File: src/rtl/prog_loader_pkg.sv
// Shared definitions for the host-side program loader: FSM encoding, byte width
// and default dump window.
package prog_loader_pkg;

    localparam int BYTE_W = 8;

    localparam logic [7:0] DEF_DUMP_BASE = 8'hF0;
    localparam int         DEF_DUMP_LEN  = 16;

    typedef enum logic [2:0] {
        ST_IDLE,
        ST_LOAD,
        ST_RUN,
        ST_DUMP_RD,
        ST_DUMP_WAIT,
        ST_DUMP_TX
    } ld_state_e;

endpackage

File: src/rtl/prog_loader_byte_skid_reg.sv
// One-entry valid/ready holding register; keeps the byte stable while the
// consumer stalls.
module byte_skid_reg
    import prog_loader_pkg::*;
(
    input  logic              clk,
    input  logic              rst,
    input  logic [BYTE_W-1:0] in_data,
    input  logic              in_valid,
    output logic              in_ready,
    output logic [BYTE_W-1:0] out_data,
    output logic              out_valid,
    input  logic              out_ready
);

    assign in_ready = !out_valid || out_ready;

    always_ff @(posedge clk or posedge rst) begin
        if (rst) begin
            out_valid <= 1'b0;
            out_data  <= '0;
        end else if (in_valid && in_ready) begin
            out_valid <= 1'b1;
            out_data  <= in_data;
        end else if (out_ready) begin
            out_valid <= 1'b0;
        end
    end

endmodule

File: src/rtl/prog_loader.sv
// Host-side loader: streams a length-prefixed program into RAM, releases the CPU,
// waits for finish (or watchdog), then returns a fixed RAM window to the host.
module prog_loader
    import prog_loader_pkg::*;
#(
    parameter int                ADDR_W    = 8,
    parameter int                RD_LAT    = 1,
    parameter logic [ADDR_W-1:0] DUMP_BASE = ADDR_W'(DEF_DUMP_BASE),
    parameter int                DUMP_LEN  = DEF_DUMP_LEN,
    parameter int unsigned       TIMEOUT   = 65535
) (
    input  logic              clk,
    input  logic              rst,
    input  logic [BYTE_W-1:0] rx_data,
    input  logic              rx_valid,
    output logic              rx_ready,
    output logic [BYTE_W-1:0] tx_data,
    output logic              tx_valid,
    input  logic              tx_ready,
    output logic [ADDR_W-1:0] mem_addr,
    output logic [BYTE_W-1:0] mem_wdata,
    output logic              mem_we,
    output logic              mem_re,
    input  logic [BYTE_W-1:0] mem_rdata,
    input  logic              finish,
    output logic              cpu_hold,
    output logic              busy,
    output logic              timeout_err
);

    ld_state_e         state;
    logic [8:0]        idx;
    logic [7:0]        last_idx;
    logic [31:0]       run_cnt;
    logic [RD_LAT:0]   vld_pipe;
    logic              skid_in_ready;
    logic              capture;
    logic [ADDR_W-1:0] dump_addr, dump_addr_nxt;

    // vld_pipe[0] is the read strobe itself; bit RD_LAT marks valid read data.
    assign mem_re        = vld_pipe[0];
    assign busy          = (state != ST_IDLE);
    assign capture       = (state == ST_DUMP_WAIT) && vld_pipe[RD_LAT];
    assign dump_addr     = DUMP_BASE + ADDR_W'(idx);
    assign dump_addr_nxt = DUMP_BASE + ADDR_W'(idx + 9'd1);

    byte_skid_reg u_tx (
        .clk       (clk),
        .rst       (rst),
        .in_data   (mem_rdata),
        .in_valid  (capture),
        .in_ready  (skid_in_ready),
        .out_data  (tx_data),
        .out_valid (tx_valid),
        .out_ready (tx_ready)
    );

    always_ff @(posedge clk or posedge rst) begin
        if (rst) begin
            state       <= ST_IDLE;
            cpu_hold    <= 1'b1;
            rx_ready    <= 1'b0;
            mem_we      <= 1'b0;
            mem_addr    <= '0;
            mem_wdata   <= '0;
            vld_pipe    <= '0;
            timeout_err <= 1'b0;
            idx         <= '0;
            last_idx    <= '0;
            run_cnt     <= '0;
        end else begin
            vld_pipe <= {vld_pipe[RD_LAT-1:0], 1'b0};
            mem_we   <= 1'b0;
            case (state)
                ST_IDLE: begin
                    rx_ready <= 1'b1;
                    if (rx_valid && rx_ready) begin
                        // length 0 wraps to last index 255, i.e. 256 bytes
                        last_idx    <= rx_data - 8'd1;
                        idx         <= '0;
                        timeout_err <= 1'b0;
                        state       <= ST_LOAD;
                    end
                end
                ST_LOAD: begin
                    if (!rx_ready) begin
                        // final write is on the port this cycle; release next
                        state    <= ST_RUN;
                        cpu_hold <= 1'b0;
                        run_cnt  <= '0;
                        idx      <= '0;
                    end else if (rx_valid) begin
                        mem_we    <= 1'b1;
                        mem_addr  <= ADDR_W'(idx);
                        mem_wdata <= rx_data;
                        idx       <= idx + 9'd1;
                        if (idx[7:0] == last_idx) rx_ready <= 1'b0;
                    end
                end
                ST_RUN: begin
                    if (finish || (TIMEOUT != 0 && run_cnt + 32'd1 == TIMEOUT)) begin
                        timeout_err <= !finish;
                        cpu_hold    <= 1'b1;
                        vld_pipe[0] <= 1'b1;
                        mem_addr    <= dump_addr;
                        state       <= ST_DUMP_RD;
                    end else begin
                        run_cnt <= run_cnt + 32'd1;
                    end
                end
                ST_DUMP_RD: state <= ST_DUMP_WAIT;
                ST_DUMP_WAIT: begin
                    if (capture && skid_in_ready) state <= ST_DUMP_TX;
                end
                ST_DUMP_TX: begin
                    if (tx_valid && tx_ready) begin
                        if (idx + 9'd1 == 9'(DUMP_LEN)) begin
                            state    <= ST_IDLE;
                            rx_ready <= 1'b1;
                        end else begin
                            idx         <= idx + 9'd1;
                            vld_pipe[0] <= 1'b1;
                            mem_addr    <= dump_addr_nxt;
                            state       <= ST_DUMP_RD;
                        end
                    end
                end
                default: state <= ST_IDLE;
            endcase
        end
    end

endmodule
File: config.mk
export PLATFORM = ihp-sg13g2
export DESIGN_NAME = prog_loader
export DESIGN_NICKNAME = d
export VERILOG_FILES = /design/src/rtl/prog_loader_pkg.sv /design/src/rtl/prog_loader_byte_skid_reg.sv /design/src/rtl/prog_loader.sv
export SDC_FILE = /design/constraint.sdc
export NUM_CORES = 1
export LEC_CHECK = 0
export ABC_AREA = 0
export CAP_MARGIN = 30
export CORE_MARGIN = 17
export CORE_UTILIZATION = 26
export DETAILED_ROUTE_END_ITERATION = 16
export DONT_BUFFER_PORTS = 1
export PLACE_DENSITY_LB_ADDON = 0.2
export SLEW_MARGIN = 20
export SYNTH_ARGS = -nofsm -noshare
export SYNTH_HDL_FRONTEND = slang
export SYNTH_HIERARCHICAL = 1
export SYNTH_SLANG_ARGS = --single-unit
File: constraint.sdc
create_clock -name clk -period 1.8 [get_ports clk]
set_clock_uncertainty 0.15 [all_clocks]
set_input_delay 0.18 -clock clk [delete_from_list [all_inputs] [get_ports clk]]
set_output_delay 0.18 -clock clk [all_outputs]
set_load 0.01 [all_outputs]
File: ihp-sg13g2_excerpts/config.mk
# From ihp-sg13g2/config.mk (excerpt)
# A value set with ?= is a default, which the design's own settings replace.
export DONT_USE_CELLS += \
sg13g2_lgcp_1 \
sg13g2_sighold \
sg13g2_slgcp_1 \
sg13g2_dfrbp_2
export CORE_MARGIN ?= 17.5
export PLACE_DENSITY ?= 0.65
export MIN_ROUTING_LAYER    ?= Metal2
export MAX_ROUTING_LAYER    ?= Metal5
File: ihp-sg13g2_excerpts/tech.lef
# From ihp-sg13g2/lef/sg13g2_tech.lef (excerpt)
LAYER Metal2
  TYPE ROUTING ;
  DIRECTION VERTICAL ;
  PITCH 0.48 ;
  WIDTH 0.20 ;
END Metal2
LAYER Metal3
  TYPE ROUTING ;
  DIRECTION HORIZONTAL ;
  PITCH 0.42 ;
  WIDTH 0.20 ;
END Metal3
LAYER Metal4
  TYPE ROUTING ;
  DIRECTION VERTICAL ;
  PITCH 0.48 ;
  WIDTH 0.20 ;
END Metal4
LAYER Metal5
  TYPE ROUTING ;
  DIRECTION HORIZONTAL ;
  PITCH 0.42 ;
  WIDTH 0.20 ;
END Metal5
# From ihp-sg13g2/lef/sg13g2_stdcell.lef (excerpt)
SITE CoreSite
  CLASS CORE ;
  SIZE 0.48 BY 3.78 ;
END CoreSite
File: ihp-sg13g2_excerpts/setRC.tcl
# From ihp-sg13g2/setRC.tcl (excerpt)
# kohm/um and pF/um, for estimates until the routed wires are extracted.
set_layer_rc -layer Metal2 -resistance 2.53519E-03 -capacitance 1.69121E-04
set_layer_rc -layer Metal3 -resistance 1.54329E-03 -capacitance 1.82832E-04
set_layer_rc -layer Metal4 -resistance 6.31424E-04 -capacitance 1.66454E-04
set_layer_rc -layer Metal5 -resistance 6.84051E-04 -capacitance 8.57431E-05
set_wire_rc -signal -resistance 2.07259E-03 -capacitance 1.73072E-04
set_wire_rc -clock -resistance 2.48603E-03 -capacitance 1.44812E-04
File: ihp-sg13g2_excerpts/cells.lib
/* Parts of the Liberty data used for synthesis and timing (excerpt, values as in the source). It
   holds, for a selection of cell families, the type with the most total area after synthesis of run
   1. Some cells of the worst setup path after layout of run 1 are included. Some of that path's
   arcs have their delay table, in full. Of an arc's conditions, only those that set its delay on
   the path are kept. Everything else is left out. */
/* ihp-sg13g2/lib/sg13g2_stdcell_typ_1p20V_25C.lib */
library (sg13g2_stdcell_typ_1p20V_25C) {
  delay_model : table_lookup;
  capacitive_load_unit (1,pf);
  leakage_power_unit : "1pW";
  time_unit : "1ns";
  voltage_unit : "1V";
  nom_temperature : 25;
  nom_voltage : 1.2;
  operating_conditions (sg13g2_stdcell_typ_1p20V_25C) {
    process : 1;
    temperature : 25;
    voltage : 1.2;
  }
  lu_table_template (TIMING_DELAY_7x7ds1) {
    variable_1 : input_net_transition;
    variable_2 : total_output_net_capacitance;
  }
  cell (sg13g2_a221oi_1) {
    area : 14.5152;
    pin (Y) {
      direction : "output";
      function : "!((A1*A2)+(B1*B2)+C1)";
      timing () {
        related_pin : "A2";
        timing_sense : negative_unate;
        timing_type : combinational;
        when : "(A1 * !B1 * !B2 * !C1)";
        cell_fall (TIMING_DELAY_7x7ds1) {
          index_1 ("0.0186, 0.0966, 0.174, 0.3294, 0.6408, 1.263, 2.5074");
          index_2 ("0.001, 0.0234, 0.039, 0.0648, 0.108, 0.18, 0.3");
          values ( \
            "0.0552026, 0.155315, 0.220844, 0.327872, 0.505909, 0.801355, 1.29329", \
            "0.0883934, 0.192661, 0.25844, 0.365528, 0.543579, 0.839288, 1.33081", \
            "0.112074, 0.226075, 0.293782, 0.401708, 0.579876, 0.87565, 1.36818", \
            "0.147756, 0.282244, 0.356759, 0.470356, 0.651347, 0.947513, 1.43954", \
            "0.198737, 0.371859, 0.460826, 0.589753, 0.785599, 1.09101, 1.58485", \
            "0.266986, 0.505638, 0.619567, 0.780686, 1.01003, 1.34929, 1.86871", \
            "0.356952, 0.690319, 0.850505, 1.06355, 1.35743, 1.76887, 2.35952" \
          );
        }
      }
    }
    pin (A1) {
      direction : "input";
      capacitance : 0.00296655;
    }
    pin (A2) {
      direction : "input";
      capacitance : 0.00300247;
    }
    pin (B1) {
      direction : "input";
      capacitance : 0.00292453;
    }
    pin (B2) {
      direction : "input";
      capacitance : 0.00302059;
    }
    pin (C1) {
      direction : "input";
      capacitance : 0.0028559;
    }
  }
  cell (sg13g2_dfrbpq_1) {
    area : 48.9888;
    cell_leakage_power : 510.516;
    pin (Q) {
      direction : "output";
      function : "IQ";
    }
    pin (CLK) {
      direction : "input";
      capacitance : 0.00276968;
    }
    pin (D) {
      direction : "input";
      capacitance : 0.00141962;
    }
    pin (RESET_B) {
      direction : "input";
      capacitance : 0.00508666;
    }
    ff (IQ,IQN) {
      clear : "RESET_B'";
      clocked_on : "CLK";
      next_state : "D";
    }
  }
  cell (sg13g2_nand2_1) {
    area : 7.2576;
    cell_leakage_power : 81.2456;
    pin (Y) {
      direction : "output";
      function : "!(A*B)";
    }
    pin (A) {
      direction : "input";
      capacitance : 0.00288593;
    }
    pin (B) {
      direction : "input";
      capacitance : 0.00297812;
    }
  }
  cell (sg13g2_o21ai_1) {
    area : 9.072;
    cell_leakage_power : 126.64;
    pin (Y) {
      direction : "output";
      function : "!((A1+A2)*B1)";
      timing () {
        related_pin : "A1";
        timing_sense : negative_unate;
        timing_type : combinational;
        cell_rise (TIMING_DELAY_7x7ds1) {
          index_1 ("0.0186, 0.0966, 0.174, 0.3294, 0.6408, 1.263, 2.5074");
          index_2 ("0.001, 0.0234, 0.039, 0.0648, 0.108, 0.18, 0.3");
          values ( \
            "0.0668415, 0.223627, 0.330984, 0.508018, 0.804765, 1.29807, 2.12143", \
            "0.0953483, 0.256032, 0.363672, 0.540956, 0.837477, 1.33134, 2.15476", \
            "0.113884, 0.283765, 0.391799, 0.569293, 0.86581, 1.36012, 2.18272", \
            "0.14018, 0.334521, 0.447091, 0.626565, 0.923634, 1.41808, 2.24234", \
            "0.177062, 0.419033, 0.545726, 0.737104, 1.04045, 1.5361, 2.35958", \
            "0.230108, 0.545586, 0.69841, 0.92049, 1.25197, 1.76604, 2.59242", \
            "0.311662, 0.729801, 0.929623, 1.20332, 1.59581, 2.17108, 3.04503" \
          );
        }
      }
    }
    pin (A1) {
      direction : "input";
      capacitance : 0.00337155;
    }
    pin (A2) {
      direction : "input";
      capacitance : 0.0033406;
    }
    pin (B1) {
      direction : "input";
      capacitance : 0.00320963;
    }
  }
}
=== Word level (Yosys, flattened, before mapping) ===
Cells that the tools add are included.

* Bits in registers: 83
* Input port bits: 21
* Output and inout bits: 31
* Word-level logic and storage cells: 104

* $add $sub $neg: 5
* Equality and inequality tests: 19
* Mux-type cells: 43
* Reduce and logical (&&, ||, !) cells: 24

{| class="wikitable"
|+ Operators by type and width
! cell !! number
|-
| 2-to-1 mux 32 bit || 2
|-
| one-hot mux 32 bit (2 select lines) || 1
|-
| 2-to-1 mux 9 bit || 5
|-
| 2-to-1 mux 8 bit || 5
|-
| adder 32 x 1 -> 32 bit, second input constant || 1
|-
| == test 32 x 16 -> 1 bit, second input constant || 1
|-
| one-hot mux 9 bit (3 select lines) || 1
|-
| one-hot mux 8 bit (3 select lines) || 1
|-
| inequality test 2 bit, second input constant || 9
|-
| one-hot mux 3 bit (6 select lines) || 1
|-
| 2-to-1 mux 1 bit || 17
|-
| adder 8 bit, first input constant || 2
|-
| 2-to-1 mux 3 bit || 5
|-
| AND reduction 3 bit || 5
|-
| AND reduction 5 bit || 2
|-
| adder 9 x 1 -> 9 bit, second input constant || 1
|-
| == test 9 x 5 -> 1 bit, second input constant || 1
|-
| nonzero test 3 bit || 3
|-
| == test 8 bit || 1
|-
| subtractor 8 x 1 -> 8 bit, second input constant || 1
|-
| == test 3 x 2 -> 1 bit, second input constant || 2
|-
| == test 3 bit, second input constant || 2
|-
| one-hot mux 1 bit (2 select lines) || 3
|-
| AND reduction 6 bit || 1
|-
| other kinds (11) || 18
|}

=== Longest topological paths before layout ===
Gate-level depths: netlist of run 1.

* Depth after elaboration: 5
* Depth in mapped cells: 12
* Mapped depth without buffers: 7

=== Hierarchy ===
Netlist of run 1, hierarchy kept.

{| class="wikitable"
|+ Modules (own cells, without submodules)
! module !! times used !! cells an instance !! area an instance (sq um) !! seq. area each (sq um)
|-
| prog_loader || 1 || 517 || 7835.8 || 3625.2
|-
| byte_skid_reg || 1 || 21 || 626.0 || 440.9
|}

=== Least setup slack after synthesis of run 1 ===
No wires, ideal clock.

* Kind: register to register
* Start: register run_cnt[8]
* End: register mem_addr[7]
* Setup time: 0.122 ns
* Data arrival time: 1.473 ns
* Data required time: 1.528 ns
* Path slack: 0.055 ns
* Cell stages (with the launch flop): 10
* Path buffers: 2
* Clock period less this slack: 1.745 ns
* Cell sequence: dfrbpq_1 nand4_1 nor4_2 nand4_1 a221oi_1 o21ai_1 buf_4 o21ai_1 buf_4 mux2_1

* Longest elaborated chain between the ends: 5

{| class="wikitable"
|+ RTL lines
! element !! line !! RTL
|-
| start: declaration || prog_loader.sv:34 || <nowiki>logic [31:0] run_cnt;</nowiki>
|-
| start signal: assignment || prog_loader.sv:108 || <nowiki>run_cnt <= run_cnt + 32'd1;</nowiki>
|-
| adder 32 x 1 -> 32 bit || prog_loader.sv:101 || <nowiki>if (finish || (TIMEOUT != 0 && run_cnt + 32'd1 == TIMEOUT)) begin</nowiki>
|-
| == test 32 x 16 -> 1 bit || prog_loader.sv:101 ||
|-
| logical OR 1 bit || prog_loader.sv:101 ||
|-
| inequality test 2 bit (no source line) || n/a ||
|-
| AND reduction 6 bit (no source line) || n/a ||
|-
| end signal: assignment || prog_loader.sv:94 || <nowiki>mem_addr <= ADDR_W'(idx);</nowiki>
|-
| end signal: assignment || prog_loader.sv:105 || <nowiki>mem_addr <= dump_addr;</nowiki>
|-
| end signal: assignment || prog_loader.sv:123 || <nowiki>mem_addr <= dump_addr_nxt;</nowiki>
|-
| end: declaration || prog_loader.sv:20 || <nowiki>output logic [ADDR_W-1:0] mem_addr,</nowiki>
|}

Every way passes these cells.
A chain may end at the register's enable or synchronous reset.

=== Final worst setup path of run 1 ===
* Start: register run_cnt[13]
* End: register run_cnt[3]

* Longest elaborated chain between the ends: 5

{| class="wikitable"
|+ RTL lines
! element !! line
|-
| adder 32 x 1 -> 32 bit || prog_loader.sv:101
|-
| == test 32 x 16 -> 1 bit || prog_loader.sv:101
|-
| logical OR 1 bit || prog_loader.sv:101
|-
| inequality test 2 bit (no source line) || n/a
|-
| AND reduction 3 bit (no source line) || n/a
|}

Every way passes these cells.

=== Use of the excerpt's cells after synthesis of run 1 ===
{| class="wikitable"
|+ Cells by type
! library cell !! number !! total area (sq um)
|-
| dfrbpq_1 || 83 || 4066.1
|-
| o21ai_1 || 61 || 553.4
|-
| nand2_1 || 50 || 362.9
|-
| a221oi_1 || 1 || 14.5
|-
| types not in the excerpt (29) || 343 || 3464.9
|-
| all cells || 538 || 8461.8
|}

=== Worst setup path after layout of run 1, arc by arc ===
Extracted parasitics: loads include the wires, and delays are computed at the effective capacitance, not at the whole load.

* Kind: register to register
* Clock arrival at the launching flip-flop: 0.2929 ns

{| class="wikitable"
|+ Arcs
! library cell !! arc !! edges !! input wire delay (ns) !! input slew (ns) !! fanout !! output load (pF) !! arc delay (ns) !! output arrival (ns)
|-
| dfrbpq_1 || CLK to Q || rise to rise || 0.0000 || 0.0284 || 4 || 0.0164 || 0.2058 || 0.4987
|-
| and4_1 || B to X || rise to rise || 0.0002 || 0.0747 || 2 || 0.0111 || 0.1864 || 0.6853
|-
| buf_1 || A to X || rise to rise || 0.0002 || 0.0682 || 2 || 0.0101 || 0.0975 || 0.7830
|-
| nand4_1 || C to Y || rise to fall || 0.0001 || 0.0505 || 2 || 0.0126 || 0.1825 || 0.9656
|-
| o21ai_1 || A1 to Y || fall to rise || 0.0001 || 0.1726 || 1 || 0.0039 || 0.1358 || 1.1015
|-
| a221oi_1 || A2 to Y || rise to fall || 0.0000 || 0.0882 || 1 || 0.0044 || 0.1004 || 1.2019
|-
| buf_2 || A to X || fall to fall || 0.0000 || 0.0778 || 2 || 0.0126 || 0.1042 || 1.3062
|-
| buf_4 || A to X || fall to fall || 0.0002 || 0.0330 || 6 || 0.0315 || 0.0903 || 1.3967
|-
| or2_1 || B to X || fall to fall || 0.0004 || 0.0377 || 3 || 0.0158 || 0.1368 || 1.5339
|-
| buf_8 || A to X || fall to fall || 0.0001 || 0.0650 || 8 || 0.0455 || 0.1005 || 1.6344
|-
| or4_1 || C to X || fall to fall || 0.0013 || 0.0328 || 1 || 0.0040 || 0.1823 || 1.8180
|-
| nand3_1 || C to Y || fall to rise || 0.0000 || 0.0446 || 1 || 0.0016 || 0.0435 || 1.8616
|}

* Data arrival time: 1.8616 ns
* Data required time: 1.8344 ns
* Path slack: -0.0272 ns

==> results of run 1 <==
## critical path, cell delays in order (launching register included)
cell and delay [ns]:
sg13g2_dfrbpq_1 0.21, sg13g2_and4_1 0.19, sg13g2_buf_1 0.10, sg13g2_nand4_1 0.18
sg13g2_o21ai_1 0.14, sg13g2_a221oi_1 0.10, sg13g2_buf_2 0.10, sg13g2_buf_4 0.09
sg13g2_or2_1 0.14, sg13g2_buf_8 0.10, sg13g2_or4_1 0.18, sg13g2_nand3_1 0.04
## final cells by class
cell class | count | area (µm²) | share of cell area, %
Sequential cell | 83 | 4070 | 39.3
Multi-Input combinational cell | 392 | 4030 | 38.9
Inverter | 15 | 83.5 | 0.806
Timing Repair Buffer | 145 | 1360 | 13.1
Clock buffer | 17 | 749 | 7.24
Clock inverter | 13 | 70.8 | 0.683
## repair_timing
| item | in CTS | in global routing |
|---|---|---|
| endpoints found under the setup margin | 25 | 38 |
| hold buffers | 20 | 3 |
| setup buffers | 7 | 4 |
| pin swaps | 9 | 7 |
| resized for setup | 10 | 17 |
| hold endpoints to repair | 41 | 8 |
## power by group through the flow
stage / registers, mW / logic, mW / clock network (mW)
2_1_floorplan: 2.48 / 0.0441 / 0
3_3_place_gp: 2.48 / 0.0724 / 0
3_5_place_dp: 2.48 / 0.0734 / 0
4_1_cts: 2.46 / 0.106 / 2.02
5_1_grt: 2.46 / 0.125 / 2.10
6_report: 2.46 / 0.113 / 1.98
## layer usage
layer	vias up	share of wire, %	track usage, %
Metal1	2200	-	-
Metal2	1948	57	13.9
Metal3	58	41	8.29
Metal4	0	1.3	0
Metal5	-	0	0
## state kept, by name, summed over array words and instances, names as in the netlist
name / flops
last_idx: 8
vld_pipe: 2
mem_wdata: 8
mem_we: 1
timeout_err: 1
state: 3
cpu_hold: 1
run_cnt: 32
idx: 9
mem_addr: 8
u_tx/out_data: 8
rx_ready: 1
u_tx/out_valid: 1
## cell usage in the layout (no fill, tap or decap), drive strengths merged, types with 19 or more instances in the layout
cell type,synthesis,final
a21oi,25,25
buf,48,140
dfrbpq,83,83
dlygate4sd3,0,22
inv,15,28
mux2,19,19
nand2,51,51
nand2b,19,19
nand3,25,25
nor2,38,38
nor3,25,25
o21ai,61,61
## worst max-delay path by stage
stage / startpoint / endpoint / depth (start not counted)
floorplan: run_cnt[8]$_DFFE_PP0P_ / mem_addr[7]$_DFFE_PP0P_ / 9
global placement: run_cnt[5]$_DFFE_PP0P_ / mem_addr[3]$_DFFE_PP0P_ / 9
detailed placement: run_cnt[5]$_DFFE_PP0P_ / mem_addr[6]$_DFFE_PP0P_ / 9
CTS: run_cnt[8]$_DFFE_PP0P_ / run_cnt[12]$_DFFE_PP0P_ / 11
global route: run_cnt[10]$_DFFE_PP0P_ / mem_addr[5]$_DFFE_PP0P_ / 10
finish: run_cnt[13]$_DFFE_PP0P_ / run_cnt[3]$_DFFE_PP0P_ / 11
## per-stage QoR
step           TNS, ns  utilization (%)  cells  setup WS (ns)
4_1_cts         -0.307             31.9    660        -0.0318
3_5_place_dp     -1.32             28.0    603         -0.114
5_1_grt          -3.61             32.4    665         -0.202
3_3_place_gp    -0.844             28.0    603         -0.121
6_report        -0.121             32.4    665        -0.0272
2_1_floorplan        0                -    538         0.0551
## logic make-up (layout without fill, tap and decap cells)
logic type	count (synthesis)	after routing
AO/OA/AOI/OAI	115	115
AND/OR/NAND/NOR	238	238
buffers and inverters	63	190
multiplexers	19	19
XOR/XNOR	20	20
flip-flops	83	83
==> reports/results.ini, run 1 <==
[route]
metal4RoutedLength_um = 244
dr.first_iter.drc_count = 236
route.detailed.drc = 0
metal3_length_um = 7600
wl_um = 18400
drt-metal2-wl_um = 10500
drt-wirelength-per-cell_um = 27.6
drt-vias-per-instance = 6.32
dr_pass1_iterations = 4
drtAntennaViolNets = 0
route.vias.total = 4206

[global_routing]
antenna_found_initial = 0
grtUsageTotal_pct = 5.40
grt_pass1_wl_um = 28700
first_global_vias = 4346
pin_count_of_the_biggest_net_entering_global_routing = 20
global_route_total_overflow = 0

[cts]
clockBufferDepth = 2
cts_buffers = 17
ctsHtreeMaxLevel = 4
insertion_delay_ns = 0.30
cts-root-buf = sg13g2_buf_8
path_clk_slew_ns = 0.03
numClockSinks = 83
tritoncts = built

[placed_design]
placement.io_buffers = 0
detailed_place.area_um2 = 8960
gp_congestion = 0.500
detailedPlacementHpwl_um = 13900

[synth]
ys_warn_count = 4
synthFlopType = sg13g2_dfrbpq_1
synthTopCellsByCount = sg13g2_dfrbpq_1, sg13g2_o21ai_1, sg13g2_nand2_1, sg13g2_buf_1, sg13g2_nor2_1
yosys.area_share.xor_xnor_pct = 3.43
synth_top_cell_by_area = sg13g2_dfrbpq_1
syn_avg_cell_area_um2 = 15.7
synthDominantCellAreaShare_pct = 48.1
cell_types_with_the_largest_area_share_after_synthesis = sg13g2_dfrbpq_1, sg13g2_o21ai_1, sg13g2_nand2_1
synth-seq-cells = 83
synth_most_common_cell = sg13g2_dfrbpq_1
complex_gate_fraction_of_the_synthesized_area_pct = 13.3
synth_comb_area_leader = simple AND/OR/NAND/NOR gates
yosys-mux-area-fraction_pct = 4.07
syn-num-nets = 559
netlist_instances = 538
fraction_of_the_yosys_area_taken_by_sequential_cells_pct = 48.1
synth_cell_types = 33
synth-simple-area-share_pct = 25.8
synthesis.area_um2 = 8460

[timing]
post-route-period-util_pct = 102
slew_violations = 0
fin_worst_hold_slack_ns = -0.0128
period_needed_ns = 1.83
max_clock_freq_mhz = 547
final-hold-violation-count = 3
worst-slew-pin-transition_ns = 0.375
timing.slew.headroom_pct = 85.0
setup_viol = 10
worst_slack_ns = -0.0272
rsz0062_at_grt = true
drv_fanout = 1

[final_layout]
final.fill_count = 2129
layout.cell_area.non_filler_um2 = 10400
syn2layout_area_growth_pct = 22.4
insertedDiodeCount = 0
layout-drive-gt1-share_pct = 9.02
final_net_count = 675

[power_and_ir_drop]
clock_power_share_pct = 43.5
vdd.ir_drop.worst_mv = 23.2
sw_frac_of_total_pct = 15.3
pwr_density_cell_nw_per_um2 = 439
net-switching-power_uw = 694
internal_mw = 3.86
seqPwrFrac_pct = 54.0
power.static_leakage_nw = 1400
power_frac_comb_pct = 2.5
total_power_mw = 4.55

[worst_setup_path]
crit_type = reg -> reg
launch_instance_of_the_worst_register_to_register_path = run_cnt[13]$_DFFE_PP0P_
regToRegEndpoint = run_cnt[3]$_DFFE_PP0P_
worstPathRequired_ns = 1.83
worstSetupEndpointType = flop
cp_max_fo = 8
reg2reg_setup_slack_ns = -0.03
worst_r2r_path_depth = 11
timing.critical_path.from_type = flop
cp.arrival_ns = 1.86

[worst_hold_path]
whs_path_depth = 3
hold_path_startpoint = finish
hold_path_class = in -> reg
min_to = run_cnt[12]$_DFFE_PP0P_

[floorplan]
die_area_um2 = 46000
initial_utilization_pct = 26.5
dieHeight_um = 214
floorplan.die.width_um = 214
floorplan.rows = 47
design.portCount = 52
core_um2 = 32000
tapCellCount = 0

[outcome]
failing_checks = negative hold slack, max-fanout violations, negative setup slack
run_status = complete, but fails checks

[job]
drv_cap = 0

Power figures use the tool's default switching activity.
==> inputs of run 2 (changes only) <==
CORE_UTILIZATION = 57   (was 26)
RECOVER_POWER = 25   (was unset)
SLEW_MARGIN = 10   (was 20)
==> run 2 against run 1 <==
The flow finishes with violations (max-fanout violations). Non-clock buffer count fell by 22. Critical path depth unchanged. Worst hold slack improved by 0.039 ns. Register-to-register slack improved by 0.04 ns. Sequential share of layout area rose by 2.2 points. Clock-buffer cell count is the same. Wire length shrank 13%. Maximum frequency rose by 2.0%. Largest power group unchanged. Clock power fell by 39%. Critical path type unchanged.
==> reports/results.ini, run 2 (synthesis gave the netlist of run 1 again) <==
[job]
drv_cap = 0  ; unchanged

[floorplan]
floorplan.die.width_um = 156  ; -27%
core_um2 = 14200  ; -56%
initial_utilization_pct = 59.5  ; +33 points
design.portCount = 52  ; unchanged
floorplan.rows = 31  ; -34%
dieHeight_um = 156  ; -27%
die_area_um2 = 24300  ; -47%
tapCellCount = 0  ; unchanged

[global_routing]
grtUsageTotal_pct = 9.18  ; +3.8 points
grt_pass1_wl_um = 26000  ; -9.5%
first_global_vias = 4222  ; -2.9%
antenna_found_initial = 0  ; unchanged
pin_count_of_the_biggest_net_entering_global_routing = 20  ; unchanged
global_route_total_overflow = 0  ; unchanged

[final_layout]
largestRegisters = run_cnt (32), idx (9)
insertedDiodeCount = 0  ; unchanged
layout-drive-gt1-share_pct = 7.47  ; -1.6 points
syn2layout_area_growth_pct = 15.8
final_net_count = 653  ; -3.3%
mostFrequentLayoutCell = sg13g2_dfrbpq_1
flip_flop_count_of_the_largest_register_all_copies_and_words_added = 32  ; unchanged
mostFrequentLayoutCells = sg13g2_dfrbpq_1, sg13g2_buf_1, sg13g2_o21ai_1
largest-register = run_cnt

[route]
route.detailed.drc = 0  ; unchanged
route.vias.total = 4178  ; -0.67%
dr_pass1_iterations = 4  ; unchanged
wl_um = 16000  ; -13%
drt-wirelength-per-cell_um = 24.9  ; -9.9%
drt-metal2-wl_um = 8140  ; -23%
metal4RoutedLength_um = 474  ; +94%
drtAntennaViolNets = 0  ; unchanged
dr.first_iter.drc_count = 252  ; +6.8%
metal3_length_um = 7410  ; -2.5%
drt-vias-per-instance = 6.50  ; +2.7%

[timing]
slew_violations = 0  ; unchanged
max_clock_freq_mhz = 558  ; +2.0%
post-route-period-util_pct = 99.5  ; -2.0 points
totalNegativeSetupSlack_ns = 0  ; +0.121 ns
drv_fanout = 2  ; +1
setup_viol = 0  ; -10
final-hold-violation-count = 0  ; -3
rsz0062_at_grt = true
worst-slew-pin-transition_ns = 0.357  ; -0.0181 ns
period_needed_ns = 1.79  ; -0.0361 ns
fin_worst_hold_slack_ns = 0.0263  ; +0.0391 ns
timing.slew.headroom_pct = 85.8  ; +0.72 points

[power_and_ir_drop]
pwr_density_cell_nw_per_um2 = 384  ; -13%
power.static_leakage_nw = 341  ; -76%
vdd.ir_drop.worst_mv = 4.57  ; -80%

[worst_setup_path]
crit_type = reg -> reg
timing.critical_path.from_type = flop
cp_max_fo = 5  ; -3
reg2reg_setup_slack_ns = 0.009  ; +0.04 ns
cp.arrival_ns = 1.86  ; about the same
worstSetupEndpointType = flop
worstPathRequired_ns = 1.87  ; +0.04 ns

[placed_design]
gp_congestion = 0.518  ; +3.7%
detailedPlacementHpwl_um = 11700  ; -16%
placement.io_buffers = 0  ; unchanged

[cts]
ctsHtreeMaxLevel = 4  ; unchanged
numClockSinks = 83  ; unchanged
tritoncts = built
insertion_delay_ns = 0.34  ; +0.04 ns
path_clk_slew_ns = 0.04  ; about the same
cts_buffers = 17  ; unchanged
cts-root-buf = sg13g2_buf_4
clockBufferDepth = 2  ; unchanged

[worst_hold_path]
hold_path_class = in -> reg

[outcome]
failing_checks = max-fanout violations
run_status = complete, but fails checks

==> run 2: worst paths after layout <==
check | startpoint | endpoint | cells past startpoint
worst max-delay path | run_cnt[5]$_DFFE_PP0P_ | mem_addr[1]$_DFFE_PP0P_ | 11
worst min-delay path | finish | mem_addr[6]$_DFFE_PP0P_ | 4
worst max register to register | run_cnt[5]$_DFFE_PP0P_ | mem_addr[1]$_DFFE_PP0P_ | 11
worst min register to register | vld_pipe[0]$_DFF_PP0_ | vld_pipe[1]$_DFF_PP0_ | 0
max in group asynchronous | rst | run_cnt[26]$_DFFE_PP0P_ | 4
min in group asynchronous | rst | u_tx/out_data[1]$_DFFE_PP0P_ | 2
==> run 2: cell type report <==
cell class / count / area, µm²
Multi-Input combinational cell: 392 / 3980
Fill cell: 657 / 4430
Sequential cell: 83 / 4070
Clock inverter: 13 / 70.8
Clock buffer: 17 / 392
Timing Repair Buffer: 123 / 1210
Inverter: 15 / 81.6
==> run 2: layer usage <==
metal	GRT usage, %	vias to the layer above	part of all wire (%)
Metal5	0	-	0
Metal4	0.150	0	3.0
Metal3	15.1	104	46
Metal2	22.2	1919	51
Metal1	-	2155	-
==> run 2: worst max-delay path: stages (launching register included) <==
cell and delay [ns]:
sg13g2_dfrbpq_1 0.19, sg13g2_nand4_1 0.14, sg13g2_buf_1 0.10, sg13g2_nor4_2 0.15, sg13g2_nand4_1 0.18, sg13g2_a221oi_1 0.17, sg13g2_buf_2 0.14, sg13g2_o21ai_1 0.10
sg13g2_o21ai_1 0.08, sg13g2_buf_2 0.13, sg13g2_buf_1 0.08, sg13g2_a22oi_1 0.06
==> run 2: metrics by stage <==
stage	setup slack [ns]	std cells	instance area [µm²]	util [%]	power (mW)
floorplan	0.0551	538	8460	-	2.52
finish	0.00888	643	9800	68.9	3.76
global placement	0.0312	577	8750	61.5	2.54
detailed placement	-0.0417	577	8750	61.5	2.54
CTS	0.00591	633	9630	67.7	3.77
global route	-0.0994	643	9800	68.9	3.86
==> run 2: repair_timing <==
item / 4_1_cts / 5_1_grt
hold buffers: 24 / 2
resized for setup: 3 / 18
pin swaps: 2 / 15
setup buffers: 2 / 8
endpoints found under the setup margin: 11 / 33
hold endpoints to repair: 56 / 19
==> run 2: power breakdown <==
part	internal (mW)	switching, mW
sequential	2.45	0.00435
clock	0.692	0.509
combinational	0.0498	0.0578
==> inputs of run 3 (changes only) <==
SETUP_SLACK_MARGIN = 0.5   (was unset)
==> run 3 against run 2 <==
The run ends with max-fanout violations, negative setup slack unresolved. First-iteration DRC count rose by 22%. Flip-flop and latch count did not move. Design area rose by 8.4%. Clock-buffer cell count rose by 2. Core utilization rose by 5.8 points. Non-clock buffer count rose by 52. Die area did not move. Cell count rose by 8.4%. Sequential power barely moved. Combinational power rose by 6%. Critical endpoint is now run_cnt[14]$_DFFE_PP0P_. Largest cell class is now multi-input combinational cells.
==> reports/results.ini, run 3 (synthesis gave the netlist of run 1 again) <==
[worst_setup_path]
crit_chain = nand4_1 > buf_2 > buf_1 > or4_1 > o21ai_1 > a221oi_1 > buf_2 > buf_8 > or4_1 > nor3_2 > a21o_1
worstSetupEndpointType = flop
reg2reg_setup_slack_ns = -0.03  ; -0.04 ns
worstPathRequired_ns = 1.87  ; about the same
regToRegEndpoint = run_cnt[14]$_DFFE_PP0P_
cp.arrival_ns = 1.90  ; +0.04 ns
worst_setup_path_startpoint = run_cnt[11]$_DFFE_PP0P_
crit_type = reg -> reg
launch_instance_of_the_worst_register_to_register_path = run_cnt[11]$_DFFE_PP0P_
worst_r2r_path_depth = 11  ; unchanged
cpPeakStageDelay_ns = 0.27  ; +0.08 ns
timing.critical_path.from_type = flop
timing.critical_path.slowest_stage_cell = sg13g2_or4_1
cp_max_fo = 8  ; +3

[timing]
period_needed_ns = 1.83  ; +0.0399 ns
drv_fanout = 1  ; -1
worst_slack_ns = -0.0310  ; -0.0399 ns
slew_violations = 0  ; unchanged
fin_worst_hold_slack_ns = 0.0262  ; -0.000121 ns
max_clock_freq_mhz = 546  ; -2.2%
worst-slew-pin-transition_ns = 0.249  ; -0.108 ns
post-route-period-util_pct = 102  ; +2.2 points
totalNegativeSetupSlack_ns = -0.165  ; -0.165 ns
setup_viol = 10  ; +10
final-hold-violation-count = 0  ; unchanged
rsz0062_at_grt = true
timing.slew.headroom_pct = 90.1  ; +4.3 points

[worst_hold_path]
hold_path_class = in -> reg
hold_path_startpoint = finish
min_to = run_cnt[0]$_DFFE_PP0P_
whs_path_depth = 3  ; -1

[global_routing]
grt_pass1_wl_um = 27000  ; +3.9%
antenna_found_initial = 0  ; unchanged
global_route_total_overflow = 0  ; unchanged
first_global_vias = 4391  ; +4.0%
busiest_layer = Metal2
metal3_grt_util_pct = 15.4  ; +0.32 points
metal4_usage_pct = 0.244  ; +0.094 points
grtUsageTotal_pct = 9.54  ; +0.36 points
use_metal2_pct = 23.4  ; +1.1 points
pin_count_of_the_biggest_net_entering_global_routing = 17  ; -15%

[cts]
path_clk_slew_ns = 0.04  ; about the same
cts-root-buf = sg13g2_buf_4
tritoncts = built
ctsHtreeMaxLevel = 4  ; unchanged
clockBufferDepth = 2  ; unchanged
numClockSinks = 83  ; unchanged
cts_buffers = 17  ; unchanged
insertion_delay_ns = 0.34  ; about the same

[placed_design]
placement.io_buffers = 0  ; unchanged
gp_congestion = 0.517  ; -0.19%
detailedPlacementHpwl_um = 11400  ; -2.9%
detailed_place.area_um2 = 8880  ; +1.5%
pre_cts_slack_ns = 0.00297  ; +0.0446 ns

[power_and_ir_drop]
power.static_leakage_nw = 307  ; -9.9%
vdd.ir_drop.worst_mv = 6.28  ; +38%
pwr_density_cell_nw_per_um2 = 357  ; -7.0%

[floorplan]
core_um2 = 14200  ; unchanged
initial_utilization_pct = 59.5  ; unchanged
tapCellCount = 0  ; unchanged
die_area_um2 = 24300  ; unchanged
dieHeight_um = 156  ; unchanged
design.portCount = 52  ; unchanged
floorplan.rows = 31  ; unchanged
floorplan.die.width_um = 156  ; unchanged

[route]
drtAntennaViolNets = 0  ; unchanged
drt-wirelength-per-cell_um = 24.7  ; -0.93%
dr_pass1_iterations = 4  ; unchanged
route.detailed.drc = 0  ; unchanged
drt-vias-per-instance = 6.37  ; -1.9%
route.vias.total = 4441  ; +6.3%
dr.first_iter.drc_count = 308  ; +22%
wl_um = 17200  ; +7.4%

[final_layout]
insertedDiodeCount = 0  ; unchanged
mostFrequentLayoutCell = sg13g2_buf_1
final.fill_count = 579  ; -12%
layout-drive-gt1-share_pct = 18.2  ; +11 points
flip_flop_count_of_the_largest_register_all_copies_and_words_added = 32  ; unchanged
syn2layout_area_growth_pct = 25.6
largestRegisters = run_cnt (32), idx (9)
largest-register = run_cnt
multiInputGateArea_um2 = 4200  ; +5.5%
seq_area_um2 = 4090  ; +0.58%
mostFrequentLayoutCells = sg13g2_buf_1, sg13g2_dfrbpq_1, sg13g2_o21ai_1
final_net_count = 705  ; +8.0%
layout.cell_area.non_filler_um2 = 10600  ; +8.4%

[job]
drv_cap = 0  ; unchanged

[outcome]
failing_checks = max-fanout violations, negative setup slack
run_status = complete, but fails checks

## run 3: changes by cell type in the layout (fill, tap and decap cells not counted), moves of 9 or more
cell	change
sg13g2_buf_1	+36
sg13g2_nand2_1	-12
sg13g2_buf_2	+12
sg13g2_nand2_2	+12
sg13g2_dfrbpq_1	-13
sg13g2_a21oi_2	+9
sg13g2_dfrbpq_2	+13
sg13g2_a21oi_1	-9
## run 3: cell type report
class	instances	area share, %
Multi-Input combinational cell	392	39.5
Sequential cell	83	38.5
Timing Repair Buffer	175	16.7
Clock buffer	19	3.82
Inverter	15	0.785
Clock inverter	13	0.666
## run 3: how the worst max path moves through the flow
| stage | cells after the start | to | slack, ns |
|---|---|---|---|
| after global placement | 10 | run_cnt[16]$_DFFE_PP0P_ | 0.05 |
| final | 11 | run_cnt[14]$_DFFE_PP0P_ | -0.03 |
| after floorplan | 10 | mem_addr[7]$_DFFE_PP0P_ | 0.09 |
| after global routing | 10 | run_cnt[9]$_DFFE_PP0P_ | -0.15 |
| after detailed placement | 10 | run_cnt[16]$_DFFE_PP0P_ | 0.003 |
| after CTS | 10 | run_cnt[9]$_DFFE_PP0P_ | -0.0007 |
## run 3: critical path, delay by kind of cell, from the launching register on
kind            cells  cell delay (ns)
simple gates        4             0.65
buf+inv             4             0.43
compound gates      3             0.31
flops               1             0.19
## run 3: where the power goes
part / switching (mW) / internal [mW]
sequential: 0.00393 / 2.45
combinational: 0.0635 / 0.0505
clock: 0.521 / 0.705
## run 3: per-layer routing
layer   wire (µm)  share of wire (%)
Metal2       8740                 51
Metal3       7650                 44
Metal4        801                4.7
Metal5         10              0.058
## run 3: per-stage QoR
step | cells | util (%) | total power, mW
detailed placement | 581 | 62.4 | 2.55
finish | 697 | 74.7 | 3.79
CTS | 679 | 72.8 | 3.81
global placement | 581 | 62.4 | 2.54
floorplan | 538 | - | 2.53
global route | 697 | 74.7 | 3.90
## run 3: repair_timing
| item | in CTS | in global routing |
|---|---|---|
| setup buffers | 45 | 16 |
| setup endpoints to repair | 75 | 67 |
| pin swaps | 27 | 27 |
| resized for setup | 56 | 29 |
| endpoints found under the hold margin | 61 | 0 |
| hold buffers | 21 | 0 |
